## config.mk

```make
export PLATFORM = asap7
export DESIGN_NAME = dpmem_port_sequencer
export DESIGN_NICKNAME = d
export VERILOG_FILES = /design/src/rtl/dpmem_port_sequencer.sv
export SDC_FILE = /design/constraint.sdc
export NUM_CORES = 1
export LEC_CHECK = 0
export ABC_AREA = 1
export BUFFER_PORTS_ARGS = -buffer_cell BUFx2_ASAP7_75t_R
export CORE_MARGIN = 0.5
export CORE_UTILIZATION = 25
export CORNER = TC
export DETAILED_ROUTE_END_ITERATION = 10
export PLACE_DENSITY = 0.55
export SLEW_MARGIN = 20
export SYNTH_ARGS = -nofsm -noshare
export SYNTH_HDL_FRONTEND = slang
export SYNTH_SLANG_ARGS = --single-unit
```

## constraint.sdc

```tcl
# times in ps, capacitances in fF
create_clock -name clk -period 400 [get_ports clk]
set_clock_uncertainty 20 [all_clocks]
set_input_delay 60 -clock clk [delete_from_list [all_inputs] [get_ports clk]]
set_output_delay 60 -clock clk [all_outputs]
set_load 0.5 [all_outputs]
```

## src/rtl/dpmem_port_sequencer.sv

```systemverilog
// Command FIFO + issue FSM for one DP_MEM port, one outstanding read.
// Define DPMEM_SEQ_STATS_EN to add the wr_count/rd_count outputs.
module dpmem_port_sequencer #(
  parameter int ADDR_W     = 4,
  parameter int DATA_W     = 8,
  parameter int FIFO_DEPTH = 4,
  parameter int RD_LAT     = 1
) (
  input  logic              clk,
  input  logic              rstn,
  input  logic              cmd_valid,
  output logic              cmd_ready,
  input  logic              cmd_op,
  input  logic [ADDR_W-1:0] cmd_addr,
  input  logic [DATA_W-1:0] cmd_wdata,
  output logic              mem_valid,
  input  logic              mem_ready,
  output logic              mem_op,
  output logic [ADDR_W-1:0] mem_addr,
  output logic [DATA_W-1:0] mem_wdata,
  input  logic [DATA_W-1:0] mem_rdata,
  output logic              rsp_valid,
  input  logic              rsp_ready,
  output logic [DATA_W-1:0] rsp_rdata,
  output logic [ADDR_W-1:0] rsp_addr,
  output logic              busy
`ifdef DPMEM_SEQ_STATS_EN
  ,
  output logic [15:0]       wr_count,
  output logic [15:0]       rd_count
`endif
);

  localparam int PW = $clog2(FIFO_DEPTH);
  localparam int CW = PW + 1;

  typedef enum logic [1:0] {
    IDLE,
    ISSUE,
    WAIT_RD,
    RSP
  } state_t;

  state_t state, state_nxt;

  logic              f_op    [FIFO_DEPTH];
  logic [ADDR_W-1:0] f_addr  [FIFO_DEPTH];
  logic [DATA_W-1:0] f_wdata [FIFO_DEPTH];

  logic [PW-1:0] wr_ptr, rd_ptr;
  logic [CW-1:0] count, count_nxt;
  logic [1:0]    lat_cnt;

  logic              push, pop;
  logic              head_op;
  logic [ADDR_W-1:0] head_addr;
  logic [DATA_W-1:0] head_wdata;

  assign head_op    = f_op[rd_ptr];
  assign head_addr  = f_addr[rd_ptr];
  assign head_wdata = f_wdata[rd_ptr];

  // Full check uses registered count only; no pass-through when full.
  assign cmd_ready = (count < CW'(FIFO_DEPTH));
  assign push      = cmd_valid && cmd_ready;
  assign pop       = (state == ISSUE) && mem_ready;
  assign count_nxt = count + CW'(push) - CW'(pop);

  assign mem_valid = (state == ISSUE);
  assign mem_op    = mem_valid && head_op;
  assign mem_addr  = mem_valid ? head_addr : '0;
  assign mem_wdata = mem_valid ? head_wdata : '0;
  assign rsp_valid = (state == RSP);
  assign busy      = (count != '0) || (state != IDLE);

  always_comb begin
    state_nxt = state;
    unique case (state)
      IDLE: begin
        if (count != '0) state_nxt = ISSUE;
      end
      ISSUE: begin
        if (mem_ready) begin
          if (head_op) state_nxt = (count_nxt != '0) ? ISSUE : IDLE;
          else         state_nxt = WAIT_RD;
        end
      end
      WAIT_RD: begin
        if (lat_cnt == 2'd1) state_nxt = RSP;
      end
      RSP: begin
        if (rsp_ready) state_nxt = (count_nxt != '0) ? ISSUE : IDLE;
      end
      default: state_nxt = IDLE;
    endcase
  end

  always_ff @(posedge clk) begin
    if (push) begin
      f_op[wr_ptr]    <= cmd_op;
      f_addr[wr_ptr]  <= cmd_addr;
      f_wdata[wr_ptr] <= cmd_wdata;
    end
  end

  always_ff @(posedge clk) begin
    if (!rstn) begin
      state     <= IDLE;
      wr_ptr    <= '0;
      rd_ptr    <= '0;
      count     <= '0;
      lat_cnt   <= '0;
      rsp_addr  <= '0;
      rsp_rdata <= '0;
    end else begin
      state <= state_nxt;
      count <= count_nxt;
      if (push) wr_ptr <= wr_ptr + 1'b1;
      if (pop)  rd_ptr <= rd_ptr + 1'b1;
      if (pop && !head_op) begin
        rsp_addr <= head_addr;
        lat_cnt  <= 2'(RD_LAT);
      end else if (state == WAIT_RD) begin
        lat_cnt <= lat_cnt - 2'd1;
        // last count step lands exactly RD_LAT edges after acceptance
        if (lat_cnt == 2'd1) rsp_rdata <= mem_rdata;
      end
    end
  end

`ifdef DPMEM_SEQ_STATS_EN
  always_ff @(posedge clk) begin
    if (!rstn) begin
      wr_count <= '0;
      rd_count <= '0;
    end else begin
      if (pop && head_op && wr_count != 16'hFFFF)
        wr_count <= wr_count + 16'd1;
      if (rsp_valid && rsp_ready && rd_count != 16'hFFFF)
        rd_count <= rd_count + 16'd1;
    end
  end
`endif

endmodule
```

# Word-level counts from Yosys, hierarchy flattened
# Memories as Yosys holds them, arrays and structs flattened. A register that Yosys moved wholly into a read port is not among the register bits.
# Cells that the tools add are included.
# Widths: inputs -> output; s select.
# classes
n_addsub	5
n_bitwise	2
eq_ne	8
muxes	19
magnitude_cmp	1
n_reduce_logical	14
# op_table
op	count
$mux 2	11
$mux 8	1
$pmux 2 s4	1
$reduce_bool 3->1	2
$mux 1	5
$add 2x1->2 const B	2
$eq 2x1->1 const B	2
$eq 2x2->1 const B	2
$logic_and 1x1->1	4
$mux 4	1
$ne 2x1->1 const B	2
$ne 2x2->1 const B	2
$reduce_and 4->1	1
$reduce_bool 2->1	2
$add 3x1->3	1
$lt 3x3->1 const B	1
$reduce_and 3->1	1
$sub 3x1->3	1
$logic_not 2->1	1
$not 1->1	2
$reduce_or 2->1	1
$sub 2x1->2 const B	1
$logic_not 1->1	1
$logic_or 1x1->1	1
# totals
n_memories	3
word_cells	60
inputBits	26
regBits	23
mem_bits_rw	52
out_inout_bits	29
# mem_list
name	words	word_bits	rd	rd_ports_with_merged_regs	write_ports	line_no	rtl
f_wdata	4	8	1	1	1	48	logic [DATA_W-1:0] f_wdata [FIFO_DEPTH];
f_addr	4	4	1	1	1	47	logic [ADDR_W-1:0] f_addr [FIFO_DEPTH];
f_op	4	1	1	1	1	46	logic f_op [FIFO_DEPTH];

# Logic depth before layout (Yosys ltp)
# Gate-level depths: netlist of the first run.
# depth
word_depth	9
ltp_mapped	10
mapped_depth_nobuf	9

# Worst setup path before layout of the first run
# Ideal clock, no wire load.
# synth_timing
path_type	reg-to-reg
from	reg count[2]
to	reg state[0]
t_required_ps	358.6
stages_incl_launch_ff	9
path_buffers	0
setup_ps	21.4
arrival_time_ps	295.9
synth_period_minus_slack_ps	337.3
path_slack_ps	62.7
path_cell_list	DFFHQNx1 > NAND2x2 > INVx1 > NOR2x1 > OA21x2 > FAx1 > NAND3x1 > OAI21x1 > AOI21x1
# synth_between
elab_chain_cells	9
elab_cells_between_ends	13
cone_classes	2 x add/sub; 1 x order compare; 1 x eq/ne; 5 x mux; 4 x reduce/logical
# synth_lines
item	line_no	rtl
start, declared	51	logic [CW-1:0] count, count_nxt;
start signal, assigned	117	count <= count_nxt;
$lt 3x3->1	64	assign cmd_ready = (count < CW'(FIFO_DEPTH));
$logic_and 1x1->1	65	assign push = cmd_valid && cmd_ready;
$add 3x1->3	67	assign count_nxt = count + CW'(push) - CW'(pop);
$sub 3x1->3	67	
$reduce_bool 3->1	84, 92	
$mux 1	84, 92	
$mux 2	84	if (head_op) state_nxt = (count_nxt != '0) ? ISSUE : IDLE;
$mux 2	83	if (mem_ready) begin
$pmux 2 s4	78	unique case (state)
end signal, assigned	116	state <= state_nxt;
end, declared	44	state_t state, state_nxt;
# Parallel ways exist; a longest one is shown, timed or not. The select of a mux whose other input is x is not followed.
# A chain may end at the register's enable or synchronous reset.

==> results.toml, run 1 <==
[pwr]
internal-power_mw = 0.6731
total_power_mw = 0.9833
leakage_nw = 51.41
swShare_pct = 31.54
pwr-share-clk_pct = 18.8
power.density_nw_per_um2 = 16270
irDropWorstVdd_uv = 2785
pwr-share-comb_pct = 35.8
p_sw_mw = 0.3101
p_seq_share_pct = 45.4

[clock_network]
clock_sinks = 77
cts_setup_buffers = 0
clkTransAtPathRegs_ps = 24
h-tree-depth = 3
root_buffer = "BUFx4"
cts_made_buffers = 9
insertion_delay_ps = 63
ctsLongestPathBuffers = 2
cts_tree = "built"

[final_layout]
diodes = 0
fin_cells = 574
area_growth_pct = 14.75
final_nets = 492
mostFrequentLayoutCell = "DFFHQNx1"
post-route-cell-area_um2 = 60.45
drive_gt1_share_pct = 30.34
final_cell_mix = "DFFHQNx1, AO21x1, BUFx2, INVx1, NAND2x1"
fillCellCount = 927

[floorplan]
io_pins = 55
fp.dieH_um = 15.52
fp.coreArea_um2 = 207.1
die_width_um = 15.52
initial_core_util_pct = 25.44
dieArea_um2 = 240.7
rows = 53

[place]
detailed_place_hpwl_um = 684.5
dp.cells = 551
place_area_um2 = 57.59
port_buffers = 54
place.gp.congestion = 0.5224

[logic_synthesis]
synth_top_area_cell = "DFFHQNx1"
ys_ff_latch = 77
avgSynthCellArea_um2 = 0.1285
synth_top_cell_area_share_pct = 42.62
synth.area.top_cells = "DFFHQNx1, AO21x1, NAND2x1"
ys_types = 29
syn-num-nets = 437
postSynthCellCount = 410
ys_warn_count = 1
synth_area_um2 = 52.68
seq_area_frac_synth_pct = 42.62

[global_route]
first_global_vias = 3334
grt-ovfl-total = 0
grt_pass1_wl_mm = 1.619
grt_max_degree = 28
gr-usage-all-layers_pct = 5.262

[critical_path]
cpMostUsedCell = "AO21x1"
crit_path_cell_trace = "INVx4 -> AO21x1 -> AO21x1 -> AND3x1 -> BUFx2"
cpMaxStageDelayCell = "DFFHQNx2"
arrival_ps = 296
worst_setup_path_start_kind = "register"
crit_path_max_fanout = 25
path_class = "reg2out"
max_stage_delay_ps = 89
path_buf_inv = 2
path_delay_family = "flip-flops"
crit_required_ps = 320
end_kind = "output port"

[detailed_routing]
vias_per_cell = 6.080
dr.first_iter.drc_count = 66
firstDrtPassIters = 2
vias = 3490
routedWlPerCell_um = 1.746
drc_errors = 0
wirelength_mm = 1.002
detail-route-antenna-nets = 0

[timing]
rsz0062_at_grt = "no"
max_freq_mhz = 2660
tns_ps = 0
final_hold_viol_count = 0
fin_crit_sh_pct = 93.97
finalMaxSlewViolations = 0
slew-limit-headroom_pct = 65.63
setup_viol = 0
fin_crit_ps = 375.9
hold_ws_ps = 9.927
worstMarginPinSlew_ps = 110.0

[hold_path]
hp-class = "in2reg"

[job]
cap_violations = 0

[run_status]
status = "completed"
[cell families after synthesis]
logic type	share of synthesized area, %
xor gates and xnor gates	1.218
adders and majority gates	0.3875
and+or+nand+nor	20.37
buffers and inverters	9.632
AOI/OAI and AO/OA	25.77
DFF	42.62
[Yosys cell counts]
master,instances
AND2x2,2
INVx4,1
NAND2x1,44
NOR2x2,2
BUFx2,9
OA21x2,35
INVx5,1
OA211x2,8
DFFHQNx1,77
INVx2,1
OR3x1,6
OAI21x1,4
NAND3x2,1
AOI21x1,17
OR4x1,8
AOI22x1,1
XOR2x2,2
AO21x1,74
XNOR2x2,2
INVx1,48
AND3x1,8
BUFx3,9
NAND3x1,5
NOR2x1,33
AND4x1,1
BUFx12f,1
BUFx6f,7
NAND2x2,2
FAx1,1
[final cells by class]
class                   count  area (um^2)  area share, %
clock buffers              13        2.114          3.497
clock inverters             1      0.07290         0.1206
inverters                  51        2.347          3.883
multi-input cells         256        25.15          41.61
flip-flops and latches     77        22.47          37.17
well taps                 106        3.091          5.113
repair buffers             70        5.205          8.611
[power by group through the flow]
| stage | sequential (mW) | combinational, mW | clock (mW) |
|---|---|---|---|
| after floorplan | 0.444 | 0.322 | 0 |
| after global placement | 0.456 | 0.348 | 0 |
| after detailed placement | 0.457 | 0.352 | 0 |
| after CTS | 0.446 | 0.354 | 0.188 |
| after global routing | 0.452 | 0.373 | 0.194 |
| final | 0.446 | 0.352 | 0.185 |
[final timing paths]
kind | from | endpoint | slack [ps] | depth (start not counted)
setup / recovery | register | mem_addr[3] | 24 | 5
hold / removal | rsp_ready | state[0] | 10 | 4
setup reg to reg | state[1] | state[0] | 35 | 7
hold reg to reg | f_wdata[3][1] | f_wdata[3][1] | 45 | 2
[state kept, by name (all words and copies together), names as in the netlist, named ones only]
register and count:
f_wdata 32, f_op 4, rd_ptr 2, wr_ptr 2, state 2, count 3, rsp_rdata 8, rsp_addr 4
lat_cnt 2, f_addr 16
[layer usage]
| metal | GRT usage [%] | wire, um |
|---|---|---|
| M7 | 0 | 0 |
| M6 | 0 | 0 |
| M5 | 1.264 | 19 |
| M4 | 2.308 | 84 |
| M3 | 9.791 | 458 |
| M2 | 12.39 | 440 |
[per-stage QoR]
step,utilization (%),setup slack [ps]
CTS,29.08,5.733
global placement,27.81,41.14
floorplan,-,62.67
detailed placement,27.81,35.68
finish,29.19,24.12
global route,29.19,8.139
[worst min-delay path, delay by kind of cell]
kind            cells  cell delay (ps)
compound gates      2               26
buf+inv             2               22
[what timing repair did]
| action | CTS | global route |
|---|---|---|
| hold buffers | 6 | 3 |
| endpoints found under the hold margin | 12 | 12 |
| setup endpoints to repair | 0 | 12 |
| resized for setup | 0 | 1 |
Note: power is estimated with default switching activity, not from simulation.
==> run 2, diff against run 1 <==
- BUFFER_PORTS_ARGS: -buffer_cell BUFx2_ASAP7_75t_R -> -buffer_cell BUFx4_ASAP7_75t_R
- SKIP_CTS_REPAIR_TIMING: unset -> 1
- clock period: 400 -> 470 ps (I/O delays scaled with it)
==> results.toml, run 2 (synthesis results as in run 1) <==
[critical_path]
crit_required_ps = 380
arrival_ps = 322
worst_setup_path_start_kind = "register"
crit_path_max_fanout = 25
path_class = "reg2out"
end_kind = "output port"
ff2ff_setup_slack_ps = 104

[final_layout]
final_cell_mix = "DFFHQNx1, AO21x1, BUFx4, INVx1, NAND2x1"
biggestRegsByFlops = "f_wdata: 32 flops, f_addr: 16 flops, rsp_rdata: 8 flops"
largest_reg_flops = 32
area_growth_pct = 15.97
diodes = 0
drive_gt1_share_pct = 28.91
mostFrequentLayoutCell = "DFFHQNx1"
post-route-cell-area_um2 = 61.09
top_register = "f_wdata"
final_nets = 482

[timing]
rsz0062_at_grt = "no"
max_freq_mhz = 2427
fin_crit_ps = 412.0
worstMarginPinSlew_ps = 126.1
fin_ws_ps = 58.00
slew-limit-headroom_pct = 60.60
fin_crit_sh_pct = 87.66
final_hold_viol_count = 0
finalMaxSlewViolations = 0
setup_viol = 0
tns_ps = 0

[detailed_routing]
routedWlPerCell_um = 1.765
drc_errors = 0
vias = 3427
dr.first_iter.drc_count = 30
firstDrtPassIters = 2
vias_per_cell = 6.055
wirelength_um = 999
detail-route-antenna-nets = 0

[run_status]
status = "completed"

[clock_network]
insertion_delay_ps = 64
clkTransAtPathRegs_ps = 25
clock_sinks = 77
root_buffer = "BUFx4"
cts_tree = "built"
h-tree-depth = 3
ctsLongestPathBuffers = 2
cts_made_buffers = 9

[floorplan]
die_width_um = 15.52
rows = 53
fp.coreArea_um2 = 207.1
initial_core_util_pct = 25.44
fp.dieH_um = 15.52
io_pins = 55
dieArea_um2 = 240.7

[pwr]
power.density_nw_per_um2 = 13610
total_power_mw = 0.8315
leakage_nw = 53.95
irDropWorstVdd_uv = 2367

[global_route]
grt_max_degree = 28
grt_pass1_wl_mm = 1.618
grt-ovfl-total = 0
first_global_vias = 3223
gr-usage-all-layers_pct = 5.309

[place]
pre_cts_ws_ps = 100.6
detailed_place_hpwl_um = 679.9
place.gp.congestion = 0.5082
port_buffers = 54
place_area_um2 = 59.14

[hold_path]
hp-class = "in2reg"

[job]
cap_violations = 0
## run 2: cell count changes in the layout (fill, tap and decap cells not counted), sizes merged
cell  previous run  this run
BUF             83        72
INV             52        55
## run 2: final cells by class
cell class | instances | area (um^2)
clock buffers | 12 | 1.633
clock inverters | 4 | 0.3208
flip-flops and latches | 77 | 22.45
multi-input cells | 256 | 25.15
inverters | 51 | 2.347
fillers | 941 | 146.0
well taps | 106 | 3.091
repair buffers | 60 | 6.094
## run 2: metrics by stage
stage	instances	util, %	hold WS (ps)
2_1_floorplan	410	-	43.13
3_3_place_gp	550	28.56	44.59
3_5_place_dp	550	28.56	44.39
4_1_cts	566	29.50	12.81
5_1_grt	566	29.50	9.633
6_report	566	29.50	15.14
## run 2: per-layer routing
layer  track usage, %  vias to the layer above  wire (um)
M7                  0                        -          0
M1                  -                     1429          -
M4              2.276                       22         83
M2              13.04                     1845        450
M3              9.194                      131        439
M5              1.652                        0         26
M6                  0                        0          0
## run 2: power by group
group	internal [mW]	switching [mW]	total (mW)
Combinational	0.164	0.144	0.309
Clock	0.0704	0.0717	0.142
Sequential	0.330	0.0507	0.381
Total	0.565	0.267	0.831
## run 2: final timing paths
| path | startpoint | end | cells past startpoint |
|---|---|---|---|
| max | register | mem_addr[3] | 5 |
| min reg2reg | f_wdata[3][6] | f_wdata[3][6] | 2 |
| min | cmd_op | f_op[1] | 2 |
| max reg2reg | state[0] | state[0] | 8 |
## run 2: worst max-delay path, cell delays in order, from the launching register on
cell and delay, ps:
DFFHQNx1 100, INVx4 47, AO21x1 32, AO21x1 28, AND3x1 19, BUFx4 25
